This design was run with modified .lib files in place of the original ASAP7 PDK's. Gate delays, capacitances and power were changed (see the excerpt below), so these are not the results of the original ASAP7. The PDK's .lef, .gds and wire RC files are unchanged.

File: src/rtl/unpadder_if.sv
// Stream interface for the unpadder: padded words in, de-padded words plus sideband out.
// The slave modport is the unpadder's view; the master modport is the environment's view.
interface unpadder_if;
  logic [63:0] pin;
  logic        pin_valid;
  logic        pin_last;
  logic        pin_ready;
  logic [63:0] pout;
  logic [3:0]  bytenum;
  logic        pout_last;
  logic        pout_err;
  logic [15:0] wordidx;
  logic        pout_valid;
  logic        pout_ready;

  modport slave (
    input  pin, pin_valid, pin_last, pout_ready,
    output pin_ready, pout, bytenum, pout_last, pout_err, wordidx, pout_valid
  );

  modport master (
    output pin, pin_valid, pin_last, pout_ready,
    input  pin_ready, pout, bytenum, pout_last, pout_err, wordidx, pout_valid
  );
endinterface

File: src/rtl/unpadder.sv
// Strips the 0x40 pad marker and trailing zero bytes from the last word of a message,
// through a single-entry, one-cycle-latency output register with a per-message word index.
module unpadder (
  input  logic      clk,
  input  logic      reset,
  unpadder_if.slave bus
);

  typedef enum logic {
    EMPTY = 1'b0,
    HOLD  = 1'b1
  } state_t;

  state_t      state, state_next;
  logic        in_xfer, out_xfer;

  logic [2:0]  pad_pos;
  logic [7:0]  pad_byte;
  logic        pad_found;
  logic [63:0] dec_word;
  logic [3:0]  dec_bytes;
  logic        dec_err;

  logic [15:0] cnt;
  logic [63:0] pout_q;
  logic [3:0]  bytes_q;
  logic        last_q;
  logic        err_q;
  logic [15:0] idx_q;

  assign bus.pin_ready = (state == EMPTY) || bus.pout_ready;
  assign in_xfer       = bus.pin_valid && bus.pin_ready;
  assign out_xfer      = (state == HOLD) && bus.pout_ready;

  always_comb begin
    // NOTE: every signal assigned in always_comb gets a default first, so no path can infer a latch.
    state_next = state;
    case (state)
      EMPTY:   if (in_xfer) state_next = HOLD;
      HOLD:    if (out_xfer && !in_xfer) state_next = EMPTY;
      default: state_next = EMPTY;
    endcase
  end

  // Ascending scan: the last hit is the highest-numbered nonzero byte.
  always_comb begin
    pad_pos   = 3'd0;
    pad_byte  = 8'h00;
    pad_found = 1'b0;
    for (int i = 0; i < 8; i++) begin
      if (bus.pin[63-8*i -: 8] != 8'h00) begin
        pad_pos   = 3'(i);
        pad_byte  = bus.pin[63-8*i -: 8];
        pad_found = 1'b1;
      end
    end
  end

  always_comb begin
    dec_word  = bus.pin;
    dec_bytes = 4'd8;
    dec_err   = 1'b0;
    if (bus.pin_last) begin
      if (pad_found && pad_byte == 8'h40) begin
        for (int i = 0; i < 8; i++) begin
          if (3'(i) >= pad_pos) dec_word[63-8*i -: 8] = 8'h00;
        end
        dec_bytes = {1'b0, pad_pos};
      end else begin
        // Malformed pad still emits a word so the downstream sees the message end.
        dec_word  = 64'h0;
        dec_bytes = 4'd0;
        dec_err   = 1'b1;
      end
    end
  end

  always_ff @(posedge clk or posedge reset) begin
    // NOTE: sequential state uses non-blocking assignments so every flop samples pre-edge values.
    if (reset) begin
      state   <= EMPTY;
      pout_q  <= 64'h0;
      bytes_q <= 4'd0;
      last_q  <= 1'b0;
      err_q   <= 1'b0;
      idx_q   <= 16'd0;
      cnt     <= 16'd0;
    end else begin
      state <= state_next;
      if (in_xfer) begin
        pout_q  <= dec_word;
        bytes_q <= dec_bytes;
        last_q  <= bus.pin_last;
        err_q   <= dec_err;
        idx_q   <= cnt;
        if (bus.pin_last)        cnt <= 16'd0;
        else if (cnt != 16'hFFFF) cnt <= cnt + 16'd1;
      end
    end
  end

  assign bus.pout       = pout_q;
  assign bus.bytenum    = bytes_q;
  assign bus.pout_last  = last_q;
  assign bus.pout_err   = err_q;
  assign bus.wordidx    = idx_q;
  assign bus.pout_valid = (state == HOLD);

endmodule

File: src/flat_wrapper.sv
// flat-port wrapper written by rule: the top's interface ports become plain ports
module unpadder_flat 
  (clk, reset, bus_pin, bus_pin_valid, bus_pin_last, bus_pout_ready, bus_pin_ready, bus_pout, bus_bytenum, bus_pout_last, bus_pout_err, bus_wordidx, bus_pout_valid);
  unpadder_if bus_i ();
  input  logic clk;
  input  logic reset;
  input wire logic [$bits(bus_i.pin)-1:0] bus_pin;
  input wire logic [$bits(bus_i.pin_valid)-1:0] bus_pin_valid;
  input wire logic [$bits(bus_i.pin_last)-1:0] bus_pin_last;
  input wire logic [$bits(bus_i.pout_ready)-1:0] bus_pout_ready;
  output wire logic [$bits(bus_i.pin_ready)-1:0] bus_pin_ready;
  output wire logic [$bits(bus_i.pout)-1:0] bus_pout;
  output wire logic [$bits(bus_i.bytenum)-1:0] bus_bytenum;
  output wire logic [$bits(bus_i.pout_last)-1:0] bus_pout_last;
  output wire logic [$bits(bus_i.pout_err)-1:0] bus_pout_err;
  output wire logic [$bits(bus_i.wordidx)-1:0] bus_wordidx;
  output wire logic [$bits(bus_i.pout_valid)-1:0] bus_pout_valid;
  assign bus_i.pin = bus_pin;
  assign bus_i.pin_valid = bus_pin_valid;
  assign bus_i.pin_last = bus_pin_last;
  assign bus_i.pout_ready = bus_pout_ready;
  assign bus_pin_ready = bus_i.pin_ready;
  assign bus_pout = bus_i.pout;
  assign bus_bytenum = bus_i.bytenum;
  assign bus_pout_last = bus_i.pout_last;
  assign bus_pout_err = bus_i.pout_err;
  assign bus_wordidx = bus_i.wordidx;
  assign bus_pout_valid = bus_i.pout_valid;
  unpadder u_core (.clk(clk), .reset(reset), .bus(bus_i));
endmodule
File: config.mk
export PLATFORM = asap7
export DESIGN_NAME = unpadder_flat
export DESIGN_NICKNAME = d
export VERILOG_FILES = /design/src/rtl/unpadder_if.sv /design/src/rtl/unpadder.sv /design/src/flat_wrapper.sv
export SDC_FILE = /design/constraint.sdc
export NUM_CORES = 1
export LEC_CHECK = 0
export BUFFER_PORTS_ARGS = -buffer_cell BUFx3_ASAP7_75t_R
export CAP_MARGIN = 20
export CORE_UTILIZATION = 52
export CORNER = TC
export DETAILED_ROUTE_END_ITERATION = 12
export GPL_TIMING_DRIVEN = 0
export PLACE_DENSITY_LB_ADDON = 0.25
export RECOVER_POWER = 50
export SYNTH_ARGS = -nofsm -noshare
export SYNTH_HDL_FRONTEND = slang
export SYNTH_SLANG_ARGS = --single-unit
export TC_NLDM_LIB_FILES = /design/modified/asap7sc7p5t_AO_RVT_TT_nldm_211120.lib /design/modified/asap7sc7p5t_INVBUF_RVT_TT_nldm_220122.lib /design/modified/asap7sc7p5t_OA_RVT_TT_nldm_211120.lib /design/modified/asap7sc7p5t_SIMPLE_RVT_TT_nldm_211120.lib /design/modified/asap7sc7p5t_SEQ_RVT_TT_nldm_220123.lib
File: constraint.sdc
# times in ps, capacitances in fF
create_clock -name clk -period 890 [get_ports clk]
set_input_delay 222.5 -clock clk [delete_from_list [all_inputs] [get_ports clk]]
set_output_delay 222.5 -clock clk [all_outputs]
set_load 10 [all_outputs]
File: asap7_excerpts/config.mk
# Excerpt of asap7/config.mk
# The design's config.mk overrides what is set with ?=.
export DONT_USE_CELLS          = *x1p*_ASAP7* *xp*_ASAP7*
export DONT_USE_CELLS          += SDF* ICG*
export IO_PLACER_H             ?= M4
export IO_PLACER_V             ?= M5
export MIN_ROUTING_LAYER       ?= M2
export MIN_CLK_ROUTING_LAYER   ?= M4
export MAX_ROUTING_LAYER       ?= M7
File: asap7_excerpts/tech.lef
# Excerpt of asap7/lef/asap7_tech_1x_201209.lef
LAYER M2
  TYPE ROUTING ;
  DIRECTION HORIZONTAL ;
  WIDTH 0.018 ;
  PITCH 0.045 0.036 ;
END M2
LAYER M3
  TYPE ROUTING ;
  DIRECTION VERTICAL ;
  PITCH 0.036 ;
  WIDTH 0.018 ;
END M3
LAYER M4
  TYPE ROUTING ;
  DIRECTION HORIZONTAL ;
  PITCH 0.048 ;
  WIDTH 0.024 ;
END M4
LAYER M5
  TYPE ROUTING ;
  DIRECTION VERTICAL ;
  PITCH 0.048 ;
  WIDTH 0.024 ;
END M5
LAYER M6
  TYPE ROUTING ;
  DIRECTION HORIZONTAL ;
  PITCH 0.064 ;
  WIDTH 0.032 ;
END M6
LAYER M7
  TYPE ROUTING ;
  DIRECTION VERTICAL ;
  PITCH 0.064 ;
  WIDTH 0.032 ;
  TYPE ROUTING ;
  DIRECTION VERTICAL ;
END M7
# Excerpt of asap7/lef/asap7sc7p5t_28_R_1x_220121a.lef
SITE asap7sc7p5t
  CLASS CORE ;
  SIZE 0.054 BY 0.270 ;
END asap7sc7p5t
File: asap7_excerpts/setRC.tcl
# Excerpt of asap7/setRC.tcl
# Resistance in kohm and capacitance in fF, per um of wire. Final timing uses extracted values instead.
set_layer_rc -layer M2 -resistance 4.62311E-02 -capacitance 1.84542E-01
set_layer_rc -layer M3 -resistance 3.63251E-02 -capacitance 1.53955E-01
set_layer_rc -layer M4 -resistance 2.03083E-02 -capacitance 1.89434E-01
set_layer_rc -layer M5 -resistance 1.93005E-02 -capacitance 1.71593E-01
set_layer_rc -layer M6 -resistance 1.18619E-02 -capacitance 1.76146E-01
set_layer_rc -layer M7 -resistance 1.25311E-02 -capacitance 1.47030E-01
set_wire_rc -signal -resistance 3.23151E-02 -capacitance 1.73323E-01
set_wire_rc -clock -resistance 5.13971E-02 -capacitance 1.44549E-01
File: asap7_excerpts/modified/cells.lib
/* Modified .lib (not the original ASAP7 values) */
/* Excerpt of the modified library that the flow read. It holds, for a selection of cell families,
   the type with the most instances after synthesis of run 1. It also covers part of the worst setup
   path after synthesis of run 1. Some of that path's arcs have their delay table, with only the
   index points near the path's slews and loads. Where several tables fit an arc's edges, the
   slowest sets its delay; tables that set no delay on this path are left out. Further tables are
   examples, with their first few index points only. All files have the units and conditions of the
   first. Everything else is left out. */
/* /design/modified/asap7sc7p5t_AO_RVT_TT_nldm_211120.lib (modified) */
library (asap7sc7p5t_AO_RVT_TT_nldm_211120) {
  delay_model : table_lookup;
  capacitive_load_unit (1,ff);
  leakage_power_unit : "1pW";
  time_unit : "1ps";
  voltage_unit : "1V";
  nom_voltage : 0.7;
  lu_table_template (delay_template_7x7_x1) {
    variable_1 : input_net_transition;
    variable_2 : total_output_net_capacitance;
  }
  power_lut_template (power_template_7x7_x1) {
    variable_1 : input_transition_time;
    variable_2 : total_output_net_capacitance;
  }
  cell (AO21x2_ASAP7_75t_R) {
    area : 0.10206;
    pin (Y) {
      direction : output;
      function : "(A1 * A2) + (B)";
      timing () {
        related_pin : "A1";
        timing_sense : positive_unate;
        timing_type : combinational;
        cell_rise (delay_template_7x7_x1) {
          index_1 ("10, 20, 40, 80");
          index_2 ("1.44, 2.88");
          values ( \
            "23.7874, 27.8427", \
            "26.2603, 30.2952", \
            "30.5019, 34.643", \
            "36.8314, 41.0699" \
          );
        }
      }
    }
    pin (A1) {
      direction : input;
      capacitance : 0.65648;
      rise_capacitance : 0.65648;
      fall_capacitance : 0.647544;
    }
    pin (A2) {
      direction : input;
      capacitance : 0.674724;
      rise_capacitance : 0.674724;
      fall_capacitance : 0.67425;
    }
    pin (B) {
      direction : input;
      capacitance : 0.675486;
      rise_capacitance : 0.666943;
      fall_capacitance : 0.675486;
    }
  }
  cell (AO221x1_ASAP7_75t_R) {
    area : 0.1458;
    pin (Y) {
      direction : output;
      function : "(A1 * A2) + (B1 * B2) + (C)";
      timing () {
        related_pin : "A1";
        timing_sense : positive_unate;
        timing_type : combinational;
        when : "(A2 * B1 * !B2 * !C)";
        cell_fall (delay_template_7x7_x1) {
          index_1 ("5, 10, 20");
          index_2 ("0.72, 1.44");
          values ( \
            "31.9741, 35.9318", \
            "33.3083, 37.2719", \
            "35.5945, 39.5755" \
          );
        }
      }
    }
    pin (A1) {
      direction : input;
      capacitance : 0.556854;
      rise_capacitance : 0.548607;
      fall_capacitance : 0.556854;
    }
    pin (A2) {
      direction : input;
      capacitance : 0.516375;
      rise_capacitance : 0.513763;
      fall_capacitance : 0.516375;
    }
    pin (B1) {
      direction : input;
      capacitance : 0.611046;
      rise_capacitance : 0.610821;
      fall_capacitance : 0.611046;
    }
    pin (B2) {
      direction : input;
      capacitance : 0.572246;
      rise_capacitance : 0.572246;
      fall_capacitance : 0.565698;
    }
    pin (C) {
      direction : input;
      capacitance : 0.568356;
      rise_capacitance : 0.560797;
      fall_capacitance : 0.568356;
    }
  }
  cell (AO22x1_ASAP7_75t_R) {
    area : 0.13122;
    leakage_power () {
      value : 143.674;
    }
    pin (Y) {
      direction : output;
      function : "(A1 * A2) + (B1 * B2)";
      internal_power () {
        related_pin : "B2";
        when : "(!A1 * !A2 * B1)";
        rise_power (power_template_7x7_x1) {
          index_1 ("5, 10");
          index_2 ("0.72, 1.44, 2.88");
          values ( \
            "0.099599, 0.103681, 0.107544", \
            "0.0968832, 0.100548, 0.104498" \
          );
        }
      }
    }
    pin (A1) {
      direction : input;
      capacitance : 0.440477;
      rise_capacitance : 0.440477;
      fall_capacitance : 0.439828;
    }
    pin (A2) {
      direction : input;
      capacitance : 0.48212;
      rise_capacitance : 0.477026;
      fall_capacitance : 0.48212;
    }
    pin (B1) {
      direction : input;
      capacitance : 0.46838;
      rise_capacitance : 0.46838;
      fall_capacitance : 0.462075;
    }
    pin (B2) {
      direction : input;
      capacitance : 0.499662;
      rise_capacitance : 0.499662;
      fall_capacitance : 0.499422;
    }
  }
}
/* /design/modified/asap7sc7p5t_INVBUF_RVT_TT_nldm_220122.lib (modified) */
library (asap7sc7p5t_INVBUF_RVT_TT_nldm_211120) {
  lu_table_template (delay_template_7x7_x1) {
    variable_1 : input_net_transition;
    variable_2 : total_output_net_capacitance;
  }
  cell (BUFx2_ASAP7_75t_R) {
    area : 0.0729;
    leakage_power () {
      value : 188.268;
    }
    pin (Y) {
      direction : output;
      function : "A";
    }
    pin (A) {
      direction : input;
      capacitance : 0.731962;
      rise_capacitance : 0.731962;
      fall_capacitance : 0.731895;
    }
  }
  cell (BUFx6f_ASAP7_75t_R) {
    area : 0.1458;
    pin (Y) {
      direction : output;
      function : "A";
      timing () {
        related_pin : "A";
        timing_sense : positive_unate;
        timing_type : combinational;
        cell_rise (delay_template_7x7_x1) {
          index_1 ("40, 80");
          index_2 ("5.76, 11.52");
          values ( \
            "42.9613, 49.7356", \
            "53.8845, 60.7766" \
          );
        }
      }
    }
    pin (A) {
      direction : input;
      capacitance : 1.64793;
      rise_capacitance : 1.64632;
      fall_capacitance : 1.64793;
    }
  }
  cell (INVx1_ASAP7_75t_R) {
    area : 0.04374;
    leakage_power () {
      value : 98.7365;
    }
    pin (Y) {
      direction : output;
      function : "!A";
      timing () {
        related_pin : "A";
        timing_sense : negative_unate;
        timing_type : combinational;
        cell_rise (delay_template_7x7_x1) {
          index_1 ("5, 10");
          index_2 ("0.72, 1.44, 2.88");
          values ( \
            "10.5679, 15.0571, 23.8305", \
            "13.31, 17.7723, 26.4887" \
          );
        }
      }
    }
    pin (A) {
      direction : input;
      capacitance : 0.669522;
      rise_capacitance : 0.669522;
      fall_capacitance : 0.669219;
    }
  }
}
/* /design/modified/asap7sc7p5t_OA_RVT_TT_nldm_211120.lib (modified) */
library (asap7sc7p5t_OA_RVT_TT_nldm_211120) {
  lu_table_template (delay_template_7x7_x1) {
    variable_1 : input_net_transition;
    variable_2 : total_output_net_capacitance;
  }
  cell (OA21x2_ASAP7_75t_R) {
    area : 0.10206;
    leakage_power () {
      value : 247.173;
    }
    pin (Y) {
      direction : output;
      function : "(A1 * B) + (A2 * B)";
      timing () {
        related_pin : "A1";
        timing_sense : positive_unate;
        timing_type : combinational;
        cell_rise (delay_template_7x7_x1) {
          index_1 ("5, 10, 20");
          index_2 ("1.44, 2.88");
          values ( \
            "29.0282, 34.1035", \
            "31.1212, 36.1931", \
            "35.6769, 40.6718" \
          );
        }
      }
    }
    pin (A1) {
      direction : input;
      capacitance : 0.626793;
      rise_capacitance : 0.618274;
      fall_capacitance : 0.626793;
    }
    pin (A2) {
      direction : input;
      capacitance : 0.660927;
      rise_capacitance : 0.659834;
      fall_capacitance : 0.660927;
    }
    pin (B) {
      direction : input;
      capacitance : 0.647099;
      rise_capacitance : 0.647099;
      fall_capacitance : 0.638575;
    }
  }
}
/* /design/modified/asap7sc7p5t_SIMPLE_RVT_TT_nldm_211120.lib (modified) */
library (asap7sc7p5t_SIMPLE_RVT_TT_nldm_211120) {
  lu_table_template (delay_template_7x7_x1) {
    variable_1 : input_net_transition;
    variable_2 : total_output_net_capacitance;
  }
  power_lut_template (power_template_7x7_x1) {
    variable_1 : input_transition_time;
    variable_2 : total_output_net_capacitance;
  }
  cell (AND3x1_ASAP7_75t_R) {
    area : 0.08748;
    leakage_power () {
      value : 112.851;
    }
    pin (Y) {
      direction : output;
      function : "(A * B * C)";
      timing () {
        related_pin : "A";
        timing_sense : positive_unate;
        timing_type : combinational;
        cell_rise (delay_template_7x7_x1) {
          index_1 ("5, 10");
          index_2 ("0.72, 1.44, 2.88");
          values ( \
            "27.8171, 32.6207, 40.8358", \
            "29.4627, 34.3264, 42.4472" \
          );
        }
      }
      internal_power () {
        related_pin : "C";
        rise_power (power_template_7x7_x1) {
          index_1 ("5, 10");
          index_2 ("0.72, 1.44, 2.88");
          values ( \
            "0.114418, 0.119409, 0.124774", \
            "0.110656, 0.115418, 0.120815" \
          );
        }
      }
    }
    pin (A) {
      direction : input;
      capacitance : 0.678218;
      rise_capacitance : 0.677467;
      fall_capacitance : 0.678218;
    }
    pin (B) {
      direction : input;
      capacitance : 0.635967;
      rise_capacitance : 0.635967;
      fall_capacitance : 0.622266;
    }
    pin (C) {
      direction : input;
      capacitance : 0.635133;
      rise_capacitance : 0.635133;
      fall_capacitance : 0.620169;
    }
  }
  cell (NAND2x1_ASAP7_75t_R) {
    area : 0.08748;
    leakage_power () {
      value : 98.5343;
    }
    pin (Y) {
      direction : output;
      function : "(!A) + (!B)";
    }
    pin (A) {
      direction : input;
      capacitance : 0.930772;
      rise_capacitance : 0.930772;
      fall_capacitance : 0.896733;
    }
    pin (B) {
      direction : input;
      capacitance : 0.930911;
      rise_capacitance : 0.929512;
      fall_capacitance : 0.930911;
    }
  }
  cell (NAND2x2_ASAP7_75t_R) {
    area : 0.1458;
    pin (Y) {
      direction : output;
      function : "(!A) + (!B)";
      timing () {
        related_pin : "B";
        timing_sense : negative_unate;
        timing_type : combinational;
        cell_rise (delay_template_7x7_x1) {
          index_1 ("40, 80");
          index_2 ("5.76, 11.52");
          values ( \
            "33.0903, 46.213", \
            "45.0005, 61.6031" \
          );
        }
      }
    }
    pin (A) {
      direction : input;
      capacitance : 1.80673;
      rise_capacitance : 1.80673;
      fall_capacitance : 1.73669;
    }
    pin (B) {
      direction : input;
      capacitance : 1.91715;
      rise_capacitance : 1.91585;
      fall_capacitance : 1.91715;
    }
  }
  cell (NOR2x1_ASAP7_75t_R) {
    area : 0.08748;
    leakage_power () {
      value : 78.7803;
    }
    pin (Y) {
      direction : output;
      function : "(!A * !B)";
      timing () {
        related_pin : "A";
        timing_sense : negative_unate;
        timing_type : combinational;
        cell_rise (delay_template_7x7_x1) {
          index_1 ("5, 10, 20");
          index_2 ("0.72, 1.44, 2.88");
          values ( \
            "9.8759, 12.8614, 18.7428", \
            "11.4759, 14.4849, 20.3969", \
            "14.0162, 17.3645, 23.3082" \
          );
        }
      }
    }
    pin (A) {
      direction : input;
      capacitance : 0.971319;
      rise_capacitance : 0.934831;
      fall_capacitance : 0.971319;
    }
    pin (B) {
      direction : input;
      capacitance : 0.986665;
      rise_capacitance : 0.986665;
      fall_capacitance : 0.984269;
    }
  }
  cell (OR4x1_ASAP7_75t_R) {
    area : 0.10206;
    leakage_power () {
      value : 127.911;
    }
    pin (Y) {
      direction : output;
      function : "(A) + (B) + (C) + (D)";
    }
    pin (A) {
      direction : input;
      capacitance : 0.828683;
      rise_capacitance : 0.828683;
      fall_capacitance : 0.823572;
    }
    pin (B) {
      direction : input;
      capacitance : 0.767078;
      rise_capacitance : 0.752093;
      fall_capacitance : 0.767078;
    }
    pin (C) {
      direction : input;
      capacitance : 0.76141;
      rise_capacitance : 0.74647;
      fall_capacitance : 0.76141;
    }
    pin (D) {
      direction : input;
      capacitance : 0.788452;
      rise_capacitance : 0.771161;
      fall_capacitance : 0.788452;
    }
  }
  cell (OR5x1_ASAP7_75t_R) {
    area : 0.11664;
    pin (Y) {
      direction : output;
      function : "(A) + (B) + (C) + (D) + (E)";
      timing () {
        related_pin : "E";
        timing_sense : positive_unate;
        timing_type : combinational;
        cell_fall (delay_template_7x7_x1) {
          index_1 ("20, 40, 80, 160");
          index_2 ("1.44, 2.88, 5.76");
          values ( \
            "87.8819, 99.9665, 119.653", \
            "93.2674, 105.335, 125.019", \
            "101.453, 113.689, 133.554", \
            "112.139, 124.74, 145.065" \
          );
        }
      }
    }
    pin (A) {
      direction : input;
      capacitance : 0.718159;
      rise_capacitance : 0.718159;
      fall_capacitance : 0.716263;
    }
    pin (B) {
      direction : input;
      capacitance : 0.652837;
      rise_capacitance : 0.636837;
      fall_capacitance : 0.652837;
    }
    pin (C) {
      direction : input;
      capacitance : 0.650528;
      rise_capacitance : 0.634069;
      fall_capacitance : 0.650528;
    }
    pin (D) {
      direction : input;
      capacitance : 0.651404;
      rise_capacitance : 0.635287;
      fall_capacitance : 0.651404;
    }
    pin (E) {
      direction : input;
      capacitance : 0.703262;
      rise_capacitance : 0.685978;
      fall_capacitance : 0.703262;
    }
  }
  cell (OR5x2_ASAP7_75t_R) {
    area : 0.13122;
    pin (Y) {
      direction : output;
      function : "(A) + (B) + (C) + (D) + (E)";
      timing () {
        related_pin : "E";
        timing_sense : positive_unate;
        timing_type : combinational;
        cell_fall (delay_template_7x7_x1) {
          index_1 ("10, 20");
          index_2 ("1.44, 2.88, 5.76, 11.52");
          values ( \
            "94.3488, 102.977, 116.491, 137.95", \
            "97.5096, 106.15, 119.612, 141.114" \
          );
        }
      }
    }
    pin (A) {
      direction : input;
      capacitance : 0.718776;
      rise_capacitance : 0.718776;
      fall_capacitance : 0.715796;
    }
    pin (B) {
      direction : input;
      capacitance : 0.652574;
      rise_capacitance : 0.636468;
      fall_capacitance : 0.652574;
    }
    pin (C) {
      direction : input;
      capacitance : 0.650011;
      rise_capacitance : 0.633622;
      fall_capacitance : 0.650011;
    }
    pin (D) {
      direction : input;
      capacitance : 0.652121;
      rise_capacitance : 0.634617;
      fall_capacitance : 0.652121;
    }
    pin (E) {
      direction : input;
      capacitance : 0.703608;
      rise_capacitance : 0.684857;
      fall_capacitance : 0.703608;
    }
  }
  cell (TIEHIx1_ASAP7_75t_R) {
    area : 0.04374;
    leakage_power () {
      value : 1.71859;
    }
    pin (H) {
      direction : output;
      function : "1";
    }
  }
  cell (XOR2x2_ASAP7_75t_R) {
    area : 0.16038;
    leakage_power () {
      value : 272.796;
    }
    pin (Y) {
      direction : output;
      function : "(A * !B) + (!A * B)";
      timing () {
        related_pin : "A";
        timing_sense : positive_unate;
        timing_type : combinational;
        when : "!B";
        cell_rise (delay_template_7x7_x1) {
          index_1 ("5, 10");
          index_2 ("1.44, 2.88, 5.76");
          values ( \
            "23.5173, 27.5057, 34.3412", \
            "24.7488, 28.7345, 35.5699" \
          );
        }
      }
    }
    pin (A) {
      direction : input;
      capacitance : 1.24313;
      rise_capacitance : 1.13285;
      fall_capacitance : 1.24313;
    }
    pin (B) {
      direction : input;
      capacitance : 1.31224;
      rise_capacitance : 1.31224;
      fall_capacitance : 1.30185;
    }
  }
}
/* /design/modified/asap7sc7p5t_SEQ_RVT_TT_nldm_220123.lib (modified) */
library (asap7sc7p5t_SEQ_RVT_TT_nldm_220123) {
  lu_table_template (delay_template_7x7) {
    variable_1 : input_net_transition;
    variable_2 : total_output_net_capacitance;
  }
  power_lut_template (passive_power_template_7x1) {
    variable_1 : input_transition_time;
  }
  cell (DFFASRHQNx1_ASAP7_75t_R) {
    area : 0.37908;
    leakage_power () {
      value : 334.724;
    }
    pin (QN) {
      direction : output;
      function : "IQN";
      timing () {
        related_pin : "CLK";
        timing_sense : non_unate;
        timing_type : rising_edge;
        cell_rise (delay_template_7x7) {
          index_1 ("5, 10");
          index_2 ("0.72, 1.44");
          values ( \
            "61.0303, 67.2024", \
            "63.0827, 69.2528" \
          );
        }
      }
    }
    pin (CLK) {
      direction : input;
      capacitance : 0.476786;
      rise_capacitance : 0.476786;
      fall_capacitance : 0.474929;
      internal_power () {
        when : "(!D * !RESETN * !SETN * !QN)";
        rise_power (passive_power_template_7x1) {
          index_1 ("5, 10");
          values ( \
            "0.360469, 0.356546" \
          );
        }
      }
    }
    pin (D) {
      direction : input;
      capacitance : 0.578529;
      rise_capacitance : 0.578529;
      fall_capacitance : 0.575518;
    }
    pin (RESETN) {
      direction : input;
      capacitance : 0.761984;
      rise_capacitance : 0.761984;
      fall_capacitance : 0.759444;
    }
    pin (SETN) {
      direction : input;
      capacitance : 1.11183;
      rise_capacitance : 1.10956;
      fall_capacitance : 1.11183;
    }
    ff (IQN,IQNN) {
      clear : "!SETN";
      clocked_on : "CLK";
      next_state : "!D";
      preset : "!RESETN";
    }
  }
}
(results with the modified .lib)
---- After elaboration in Yosys (flattened, before gate mapping) ----
Index checks and enable logic that the tools add are counted.
word-level totals
  memories ................................ 0
  output and inout bits ................... 88
  bits in writable memories ............... 0
  memory bits (read-only) ................. 0
  bits in registers ....................... 103
  latch bits .............................. 0
operators by class
  $mul .................................... 0
  divide/modulo/power cells ............... 0
  bitwise operators ....................... 1
  reductions and logical operators ........ 16
  $add $sub $neg .......................... 1
  shift operators ......................... 0
  equality and inequality tests ........... 2
  order comparisons ....................... 7
  multiplexer cells ....................... 41
operators by type and width
  kind                                                               count
  2-to-1 mux 64 bit                                                  2
  2-to-1 mux 8 bit                                                   15
  nonzero test 8 bit                                                 8
  2-to-1 mux 16 bit                                                  2
  adder 16 x 1 -> 16 bit (second input constant)                     1
  != test 16 bit (second input constant)                             1
  2-to-1 mux 3 bit                                                   5
  2-to-1 mux 1 bit                                                   13
  greater-or-equal comparator 3 bit (first input constant)           3
  == test 8 x 7 -> 1 bit (second input constant)                     1
  greater-or-equal comparator 1 x 3 -> 1 bit (first input constant)  2
  greater-or-equal comparator 2 x 3 -> 1 bit (first input constant)  2
  logical AND 1 bit                                                  4
  2-to-1 mux 2 bit                                                   2
  2-to-1 mux 4 bit                                                   1
  one-hot mux 1 bit (2 select lines)                                 1
  AND reduction 2 bit                                                1
  nonzero test 2 bit                                                 1
  logical NOT 1 bit                                                  1
  logical OR 1 bit                                                   1
  NOT 1 bit                                                          1

---- Logic depth before layout (Yosys ltp) ----
Gate-level depths: netlist of run 1.
  depth in word-level cells ............... 13
  gate-level depth with buffers ........... 8
  mapped depth without buffers ............ 7

---- Worst setup path before layout of run 1 ----
Ideal clock, no wire load.
  kind .................................... input port to flip-flop
  start point ............................. input bus_pin[17]
  end point ............................... register u_core.pout_q[24] (netlist: u_core.bus.pout[24])
  cell stages on the path ................. 8
  path slack .............................. 139.0 ps
  setup time .............................. 22.5 ps
  data required time ...................... 867.5 ps
  path buffers ............................ 1
  arrival ................................. 728.4 ps
  path through ............................ OR4x1 -> OR5x1 -> OR2x2 -> AO221x1 -> OR5x2 -> NAND2x2 -> BUFx6f -> AO21x2
on the way
  cells in the longest elaborated chain, start to end .. 8
ends and longest elaborated chain
  what                                                                                RTL line                        RTL
  start, declared                                                                     flat_wrapper.sv:7               input wire logic [$bits(bus_i.pin)-1:0] bus_pin;
  nonzero test 8 bit                                                                  unpadder.sv:51                  if (bus.pin[63-8*i -: 8] != 8'h00) begin
  2-to-1 mux 3 bit / 2-to-1 mux 8 bit (equally long branches) (3 in series)           unpadder.sv:51
  greater-or-equal comparator 3 bit / == test 8 x 7 -> 1 bit (equally long branches)  unpadder.sv:66, unpadder.sv:64
  2-to-1 mux 8 bit / logical AND 1 bit (equally long branches)                        unpadder.sv:66, unpadder.sv:64
  2-to-1 mux 64 bit (*)                                                               unpadder.sv:64                  if (pad_found && pad_byte == 8'h40) begin
  2-to-1 mux 64 bit (*)                                                               unpadder.sv:63                  if (bus.pin_last) begin
  end signal, assigned                                                                unpadder.sv:91                  pout_q <= dec_word;
  end, declared                                                                       unpadder.sv:25                  logic [63:0] pout_q;
Every way passes the cells marked *; elsewhere a longest branch is shown, timed or not.
A chain may end at the register's enable or synchronous reset.

---- Worst setup path after layout of run 1 ----
  start point ............................. input bus_pin[17]
  end point ............................... register u_core.pout_q[40] (netlist: u_core.bus.pout[40])
on the way
  cells in the longest elaborated chain, start to end .. 8
ends and longest elaborated chain
  what                                                                                         RTL line
  nonzero test 8 bit                                                                           unpadder.sv:51
  2-to-1 mux 3 bit / 2-to-1 mux 8 bit (equally long branches) (3 in series)                    unpadder.sv:51
  greater-or-equal comparator 2 x 3 -> 1 bit / == test 8 x 7 -> 1 bit (equally long branches)  unpadder.sv:66, unpadder.sv:64
  2-to-1 mux 8 bit / logical AND 1 bit (equally long branches)                                 unpadder.sv:66, unpadder.sv:64
  2-to-1 mux 64 bit (*)                                                                        unpadder.sv:64
  2-to-1 mux 64 bit (*)                                                                        unpadder.sv:63
Marked as above.

---- The excerpt's cells in the synthesized netlist of run 1 ----
instances and area
  library cell      count  area (um2)
  INVx1             105    4.593
  DFFASRHQNx1       103    39.045
  AND3x1            57     4.986
  AO22x1            49     6.430
  AO21x2            30     3.062
  NAND2x1           25     2.187
  BUFx2             25     1.822
  OA21x2            24     2.449
  OR4x1             19     1.939
  NOR2x1            12     1.050
  AO221x1           4      0.583
  XOR2x2            3      0.481
  BUFx6f            3      0.437
  NAND2x2           1      0.146
  OR5x2             1      0.131
  OR5x1             1      0.117
  TIEHIx1           1      0.044
  other types (15)  105    10.950
  total             568    80.452

---- Cell delays on the worst setup path before layout of run 1 ----
Ideal clock, no wire load.
launch
  kind .................................... input port to flip-flop
  arrival at the input port ............... 222.5 ps
arc by arc
  library cell  pins     transitions   input transition (ps)  fanout  load capacitance (fF)  cell delay (ps)  output arrival (ps)
  OR4x1         D to Y   fall to fall  0.0                    4       3.45                   80.6             303.1
  OR5x1         E to Y   fall to fall  53.8                   5       3.99                   115.8            418.9
  OR2x2         A to Y   fall to fall  64.6                   1       0.56                   56.3             475.2
  AO221x1       A1 to Y  fall to fall  16.0                   1       0.70                   34.6             509.8
  OR5x2         E to Y   fall to fall  13.7                   3       3.47                   106.9            616.7
  NAND2x2       B to Y   fall to rise  46.2                   8       8.02                   40.3             657.0
  BUFx6f        A to Y   rise to rise  50.3                   10      6.56                   46.7             703.8
  AO21x2        A1 to Y  rise to rise  24.0                   1       0.58                   24.7             728.4
at the end point
  arrival ................................. 728.4 ps
  data required time ...................... 867.5 ps
  path slack .............................. 139.0 ps

(results with the modified .lib)
==> impl_metrics.toml, run 1 <==
[status]
outcome = "finished with violations"
violations = "max-slew violations"

[worst_setup_path]
endpoint_kind = "flop"
critPathSlowestCell = "OR5x1"
crit_type = "input pin to flop"
worst-path-max-fanout = 10
arrival_ps = 797
critPathLaunchType = "input pin"
slowest_delay_ps = 122
crit_chain = "BUFx3, OR4x1, OR5x1, OR2x2, AO221x1, OR5x2, NAND2x2, BUFx6f, AO21x2"
worstPathRequired_ps = 988
cp_num_buf_inv = 2
crit_family = "simple AND/OR/NAND/NOR gates"

[routing]
drcViolationCount = 0
avgRoutedWirePerCell_um = 2.06
vias = 6518
via_per_inst = 6.99
drtPass1Iterations = 4
final_antenna_net_count = 0
wirelength_um = 1920
drt_iter0_drc = 234

[die]
fp.dieW_um = 14.4
die_h_um = 14.4
rows = 45
pin_count = 157
coreArea_um2 = 150
start_util_pct = 53.5
dieArea_um2 = 208

[clocking]
cts_resized = 0
cts_hold_buf = 0
clock_sinks = 103
cts_post_setup_buffers_inserted = 0
numCtsBuffers = 9
clkSlewWorstSetupHoldPaths_ps = 49
clockBufferDepth = 2
ctsRootBufferMaster = "BUFx4"
cts_max_level = 3
cts_tree = "done"
clk_latency_ps = 119

[sta]
worst_pin_slew_ps = 423
final.setup.tns_ps = 0
setup_ws_ps = 191
period_share_pct = 78.6
finalSetupViolCount = 0
rsz0062_at_grt = "false"
finClkSkew_ps = 8.28
hold_viol_final = 0
maxSlewViolCount = 34
post-route-min-period_ps = 699
fmax_ghz = 1.43
max-slew-margin-rel_pct = -32.1

[pwr]
finalPower_uw = 411
p_sw_share_pct = 40.8
power.density_nw_per_um2 = 4000
power_switching_uw = 168
internal_power_uw = 243
combPwrFrac_pct = 38.9
sequentialPowerShare_pct = 43.8
cellLeakagePower_uw = 0.0951
clkPwrFrac_pct = 17.3
ir_drop_uv = 1170

[grt]
grt_pass1_wl_um = 3030
grt_overflow = 0
track_usage_pct = 11.2
grt_max_degree = 37
grt_pass1_vias = 5986

[placed_design]
hpwl_um = 1470
post-place-ws_ps = 76.5
gp_congestion = 0.600
io_buffers = 155

[run]
cap_violations = 0

[synth]
ys_seq_area_share_pct = 48.5
netlist_area_um2 = 80.5
yosysTopAreaCell = "DFFASRHQNx1"
syn_inst = 568
yosysWarnings = 1
async_flop_share_pct = 100
synth_top_cell_area_share_pct = 48.5
synthTopCellsByArea = "DFFASRHQNx1, AO22x1, AND3x1, INVx1, AO21x2"
ys_types = 32
ys.flop_type = "DFFASRHQNx1"
synth-seq-cells = 103
syn_avg_cell_area_um2 = 0.142

[finish]
post-route-util_pct = 68.4
area_delta_synth_final_pct = 27.8
finalNetCount = 907
antenna_cells = 0
fillers = 805
final_common_cell = "BUFx3"
drive_gt1_share_pct = 35.3
final_cell_mix = "BUFx3, INVx1, DFFASRHQNx1, TIEHIx1, AND3x1"

[worst_hold_path]
hold_path.class = "flop to flop"
[worst paths after layout]
kind	slack, ps	depth (start not counted)	to	start
setup / recovery	191	9	u_core.bus.pout[40]$_DFFE_PP0P_	bus_pin[17]
hold / removal	71	1	u_core.bus.wordidx[2]$_DFFE_PP0P_	u_core.bus.wordidx[2]$_DFFE_PP0P_
setup reg to reg	321	7	u_core.cnt[13]$_DFFE_PP0P_	u_core.cnt[0]$_DFFE_PP0P_
hold reg to reg	71	1	u_core.bus.wordidx[2]$_DFFE_PP0P_	u_core.bus.wordidx[2]$_DFFE_PP0P_
max in group asynchronous	210	4	u_core.bus.pout[50]$_DFFE_PP0P_	reset
min in group asynchronous	207	2	u_core.bus.pout[0]$_DFFE_PP0P_	reset
[cells by family after synthesis]
logic type	after synthesis	share of synthesized area (%)
AOI/OAI and AO/OA	168	23.9
and+or+nand+nor	160	18.4
buffers and inverters	133	8.52
DFF	103	48.5
xor gates and xnor gates	3	0.598
other	1	0.0544
[final cells by class]
cell class                 count  area (um2)  area share [%]
clock inverter                 5       0.452           0.440
clock buffer                  11        1.15            1.12
timing repair buffer         157        13.7            13.3
sequential                   103        39.0            38.0
buffer                        28        2.26            2.20
tap                           90        2.62            2.55
inverter                     105        4.59            4.47
multi-input combinational    331        34.5            33.6
tie                          103        4.51            4.38
[per-stage QoR]
stage / hold slack (ps) / std cells / instance area [um2]
after global routing: 74.2 / 933 / 103
after detailed placement: 72.2 / 917 / 102
after CTS: 70.6 / 933 / 104
after global placement: 71.6 / 915 / 101
after floorplan: 69.2 / 670 / 84.9
final: 71.0 / 933 / 103
[power by group through the flow]
stage / clock network [uW] / registers, uW / logic (uW)
5_1_grt: 76.2 / 181 / 165
4_1_cts: 72.4 / 180 / 161
3_3_place_gp: 0 / 186 / 158
2_1_floorplan: 0 / 185 / 122
3_5_place_dp: 0 / 185 / 160
6_report: 71.3 / 180 / 160
[worst reg2reg max path, delay by kind of cell (launching register included)]
family | cells | stage delay, ps
buffers and inverters | 1 | 60
flip-flops | 1 | 77
AND/OR/NAND/NOR | 5 | 373
XOR/XNOR | 1 | 41
[synth_stat cells, types with 2 or more instances]
cell           n
BUFx6f         3
AND2x2        10
BUFx2         25
AND3x1        57
XOR2x2         3
AO21x2        30
OA21x2        24
NOR3x1         3
INVx1        105
OR4x1         19
AO22x1        49
DFFASRHQNx1  103
OAI21x1        6
OAI22x1        2
NOR2x1        12
AO221x1        4
AOI211x1       2
OR2x4          2
AO21x1        32
AOI21x1        8
OA211x2        4
OA31x2         2
OR4x2          5
OR2x2         14
OR3x1         10
NAND2x1       25
AO32x1         4
[flip-flops by register name, indices dropped and copies added, names as in the netlist]
name / count
u_core.bus.bytenum: 4
u_core.bus.pout: 64
u_core.bus.pout_err: 1
u_core.bus.pout_last: 1
u_core.bus.pout_valid: 1
u_core.bus.wordidx: 16
u_core.cnt: 16
[per-layer routing]
metal / global-route usage [%] / routed length [um]
M3: 20.8 / 888
M7: 0 / 0
M6: 0 / 0
M2: 27.4 / 701
M5: 3.93 / 83
M4: 3.06 / 247
Power figures use the tool's default switching activity.
==> run 2: changes to the inputs <==
Settings changed: CORE_UTILIZATION 52 to 49.
Clock period 890 ps to 610 ps, I/O delays scaled along.
(results with the modified .lib)
==> run 2 against run 1 <==
Compared with the run above: the flow finishes with violations (max-slew violations, negative setup slack); combinational power is 46% higher; die area is 5.3% higher; sequential cell count is the same; via count grew 1.7%; worst hold slack worse by 19 ps; clock power up 50%; wire length up 4.1%; final area rose by 0.89%; global-route usage is 0.12 points lower; count of clock-buffer cells in the layout fell by 1; sequential power increased by 46%; critical endpoint is now u_core.bus.pout[26]$_DFFE_PP0P_; largest cell class unchanged; highest routed layer unchanged.
==> impl_metrics.toml, run 2 (same netlist as run 1, synthesis figures left out) <==
[die]
die_h_um = 14.8
rows = 47
fp.dieW_um = 14.8
start_util_pct = 49.7
dieArea_um2 = 219
pin_count = 157
coreArea_um2 = 162

[worst_hold_path]
hold_path.class = "input pin to flop"

[grt]
grt_max_degree = 37
grt_pass1_vias = 6163
track_usage_pct = 11.0
grt_overflow = 0
grt_pass1_wl_um = 3050

[sta]
whs_ps = 51.6
hold_viol_final = 0
finClkSkew_ps = 10.3
setup_ws_ps = -2.92
maxSlewViolCount = 37
period_share_pct = 100
worst_pin_slew_ps = 486
max-slew-margin-rel_pct = -52.0
fmax_ghz = 1.63
post-route-min-period_ps = 613
finalSetupViolCount = 11

[placed_design]
post-place-ws_ps = -127
io_buffers = 155
place_area_um2 = 102
hpwl_um = 1500
gp_congestion = 0.589

[finish]
final_cell_mix = "BUFx3, INVx1, DFFASRHQNx1, TIEHIx1, AND3x1"
largest_reg_flops = 64
final_common_cell = "BUFx3"
final_area_um2 = 104
antenna_cells = 0
finalNetCount = 912
area_delta_synth_final_pct = 28.9
drive_gt1_share_pct = 35.6

[run]
cap_violations = 0

[worst_setup_path]
worstPathRequired_ps = 709
arrival_ps = 712
crit_type = "input pin to flop"
endpoint_kind = "flop"
r2r_slack_ps = 38
critPathLaunchType = "input pin"
worst-path-max-fanout = 10

[clocking]
clk_latency_ps = 122
numCtsBuffers = 9
cts_max_level = 3
clock_sinks = 103
cts_tree = "done"
ctsRootBufferMaster = "BUFx4"
clockBufferDepth = 2
clkSlewWorstSetupHoldPaths_ps = 50
cts_hold_buf = 0

[routing]
drt-m2-wl_um = 718
drcViolationCount = 0
via_per_inst = 7.04
wl_m4_um = 258
drt_iter0_drc = 136
avgRoutedWirePerCell_um = 2.12
top_layer_used = "M5"
drtPass1Iterations = 4
final_antenna_net_count = 0
wl_m3_um = 932
vias = 6632
wirelength_um = 2000

[pwr]
power.density_nw_per_um2 = 5820
ir_drop_uv = 1840
cellLeakagePower_uw = 0.0967
finalPower_uw = 604

[status]
violations = "max-slew violations, negative setup slack"
outcome = "finished with violations"
run 2: cell types whose count changed in the layout (fill, tap and decap cells not counted), sizes merged:
cell | before | now
CKINVDC | 0 | 1
NAND2 | 26 | 27
BUF | 196 | 199
run 2: repair_timing:
item                                    in CTS  in global routing
endpoints found under the setup margin      30                 30
cloned                                       0                  2
setup buffers                                1                  2
gates resized for setup                      0                  5
pin swaps                                    1                  3
run 2: metrics by stage:
stage / std cells / setup TNS, ps / utilization [%]
after detailed placement: 921 / -5087 / 63.1
after global routing: 942 / -18.9 / 64.1
after floorplan: 670 / -2378 / -
final: 942 / -14.7 / 64.1
after global placement: 919 / -16164 / 62.6
after CTS: 938 / 0 / 64.3
run 2: layout make-up:
cell class / instances / area (um2)
fill: 883 / 58.0
tie: 103 / 4.51
clock buffer: 10 / 1.04
multi-input combinational: 332 / 34.6
sequential: 103 / 39.0
inverter: 105 / 4.59
timing repair buffer: 161 / 14.2
clock inverter: 6 / 0.802
tap: 94 / 2.74
buffer: 28 / 2.26
run 2: path summary, 6_finish.rpt:
kind	endpoint	from	cells after the start
min reg2reg	u_core.bus.wordidx[2]$_DFFE_PP0P_	u_core.bus.wordidx[2]$_DFFE_PP0P_	1
max	u_core.bus.pout[26]$_DFFE_PP0P_	bus_pin[37]	9
max in group asynchronous	u_core.bus.pout[35]$_DFFE_PP0P_	reset	4
min	u_core.bus.pout[16]$_DFFE_PP0P_	bus_pin[16]	2
max reg2reg	u_core.cnt[13]$_DFFE_PP0P_	u_core.cnt[0]$_DFFE_PP0P_	7
min in group asynchronous	u_core.bus.pout[2]$_DFFE_PP0P_	reset	2
run 2: routing by layer:
metal / track usage [%] / up-vias
M1: - / 2389
M5: 3.63 / 0
M6: 0 / 0
M7: 0 / -
M4: 3.34 / 97
M3: 20.9 / 526
M2: 26.6 / 3620
run 2: critical path, stage by stage:
cell     delay (ps)
BUFx3            26
OR4x2            91
OR4x2            99
OR2x2            57
OA211x2          49
OR5x2           109
NAND2x2          44
BUFx6f           50
AO21x2           29
run 2: where the power goes:
group / switching [uW] / internal [uW] / total, uW
Combinational: 155 / 78.9 / 234
Clock: 76.3 / 31.0 / 107
Sequential: 18.0 / 245 / 263
==> run 3: changes to the inputs <==
Settings changed: MAX_ROUTING_LAYER set to M5.
(results with the modified .lib)
==> run 3 against run 2 <==
Compared with the run above: the flow still finishes with violations (max-slew violations, negative setup slack); critical path type unchanged; utilization is 0.12 points higher; clock skew fell by 0.84 ps; sequential power hardly changed; global-route usage rose by 3.3 points; first-iteration DRC count is 6.6% higher; wire length up 0.15%; cell count rose by 0.21%; critical path depth is the same.
==> impl_metrics.toml, run 3 (same netlist as run 1, synthesis figures left out) <==
[status]
outcome = "finished with violations"
violations = "max-slew violations, negative setup slack"

[worst_setup_path]
worstPathRequired_ps = 707
worst-path-max-fanout = 10
arrival_ps = 716
timing.rr.start = "u_core.cnt[0]$_DFFE_PP0P_"
crit_type = "input pin to flop"
r2r_end = "u_core.cnt[13]$_DFFE_PP0P_"
reg2regPathDepth = 7
critPathLaunchType = "input pin"
endpoint_kind = "flop"
r2r_slack_ps = 36

[sta]
worst_pin_slew_ps = 489
period_share_pct = 101
fmax_ghz = 1.62
max-slew-margin-rel_pct = -52.9
hold_viol_final = 0
finalSetupViolCount = 19
post-route-min-period_ps = 619
final.setup.tns_ps = -98.3
finClkSkew_ps = 9.43
maxSlewViolCount = 37
setup_ws_ps = -8.51

[routing]
drt_iter0_drc = 145
wirelength_um = 2000
avgRoutedWirePerCell_um = 2.12
via_per_inst = 7.02
final_antenna_net_count = 0
drcViolationCount = 0
drtPass1Iterations = 4
vias = 6629

[placed_design]
hpwl_um = 1500
io_buffers = 155
post-place-ws_ps = -127
place_area_um2 = 102
gp_congestion = 0.656

[grt]
use_m4_pct = 3.14
grt_use_m3_pct = 20.8
top_usage_layer = "M2"
m2_usage_pct = 26.7
grt_pass1_vias = 6151
grt_max_degree = 37
track_usage_pct = 14.4
grt_pass1_wl_um = 3050
grt_overflow = 0

[worst_hold_path]
hold_path.class = "input pin to flop"
min_from = "bus_pin[16]"
hold_depth = 2
min_to = "u_core.bus.pout[16]$_DFFE_PP0P_"

[die]
die_h_um = 14.8
rows = 47
dieArea_um2 = 219
pin_count = 157
start_util_pct = 49.7
coreArea_um2 = 162
fp.dieW_um = 14.8

[clocking]
clk_latency_ps = 120
cts_tree = "done"
numCtsBuffers = 9
cts_hold_buf = 0
clockBufferDepth = 2
clkSlewWorstSetupHoldPaths_ps = 50
clock_sinks = 103
cts_max_level = 3
ctsRootBufferMaster = "BUFx4"

[pwr]
cellLeakagePower_uw = 0.0973
power.density_nw_per_um2 = 5810
ir_drop_uv = 1840

[finish]
finalNetCount = 914
final_area_um2 = 104
area_delta_synth_final_pct = 29.2
largest_reg_flops = 64
antenna_cells = 0
fillers = 886
drive_gt1_share_pct = 35.8
final_common_cell = "BUFx3"
final_cell_mix = "BUFx3, INVx1, DFFASRHQNx1, TIEHIx1, AND3x1"

[run]
cap_violations = 0
## run 3: cell count changes in the layout (fill, tap and decap cells not counted), sizes merged
| cell | change |
|---|---|
| BUF | +2 |
## run 3: layout make-up
| class | count | area, um2 | share of cell area (%) |
|---|---|---|---|
| Sequential cell | 103 | 39.0 | 37.6 |
| Tie cell | 103 | 4.51 | 4.34 |
| Timing Repair Buffer | 163 | 14.3 | 13.8 |
| Tap cell | 94 | 2.74 | 2.64 |
| Multi-Input combinational cell | 332 | 34.6 | 33.3 |
| Buffer | 28 | 2.26 | 2.17 |
| Inverter | 105 | 4.59 | 4.42 |
| Clock inverter | 6 | 0.802 | 0.772 |
| Clock buffer | 10 | 1.04 | 0.996 |
## run 3: repair_timing
| item | in CTS | in global routing |
|---|---|---|
| setup buffers | 1 | 3 |
| gates cloned | 0 | 3 |
| gates resized for setup | 0 | 7 |
| setup endpoints to repair | 30 | 30 |
| pin swaps | 1 | 2 |
## run 3: layer usage
layer,wire [um],part of all wire [%]
M2,734,37
M3,918,46
M4,248,12
M5,99,4.9
M6,0,0
M7,0,0
## run 3: how the worst max path moves through the flow
stage,from,to,slack (ps)
3_5_place_dp,bus_pin[17],u_core.bus.pout[41]$_DFFE_PP0P_,-127
2_1_floorplan,bus_pin[17],u_core.bus.pout[24]$_DFFE_PP0P_,-64
4_1_cts,bus_pin[35],u_core.bus.pout[51]$_DFFE_PP0P_,0.8
6_report,bus_pin[35],u_core.bus.pout[37]$_DFFE_PP0P_,-9
3_3_place_gp,bus_pin[17],u_core.bus.pout[41]$_DFFE_PP0P_,-123
5_1_grt,bus_pin[35],u_core.bus.pout[37]$_DFFE_PP0P_,-4
## run 3: metrics by stage
step           util (%)  std cells  hold WS [ps]  power [uW]
2_1_floorplan         -        670          69.2         447
3_5_place_dp       63.1        921          72.4         504
4_1_cts            64.3        938          47.6         606
6_report           64.3        944          51.9         604
5_1_grt            64.3        944          42.5         620
3_3_place_gp       62.6        919          71.8         502
## run 3: power by group
group / internal, uW / switching [uW] / total (uW)
clock network: 31.0 / 75.9 / 107
logic: 78.8 / 155 / 234
registers: 245 / 18.0 / 263
total: 355 / 249 / 604
## run 3: critical path, stage by stage
cell     delay, ps
BUFx4f          24
OR4x2           90
OR4x2           96
OR2x2           58
OA211x2         50
OR5x2          109
NAND2x2         51
BUFx6f          54
AO21x2          27
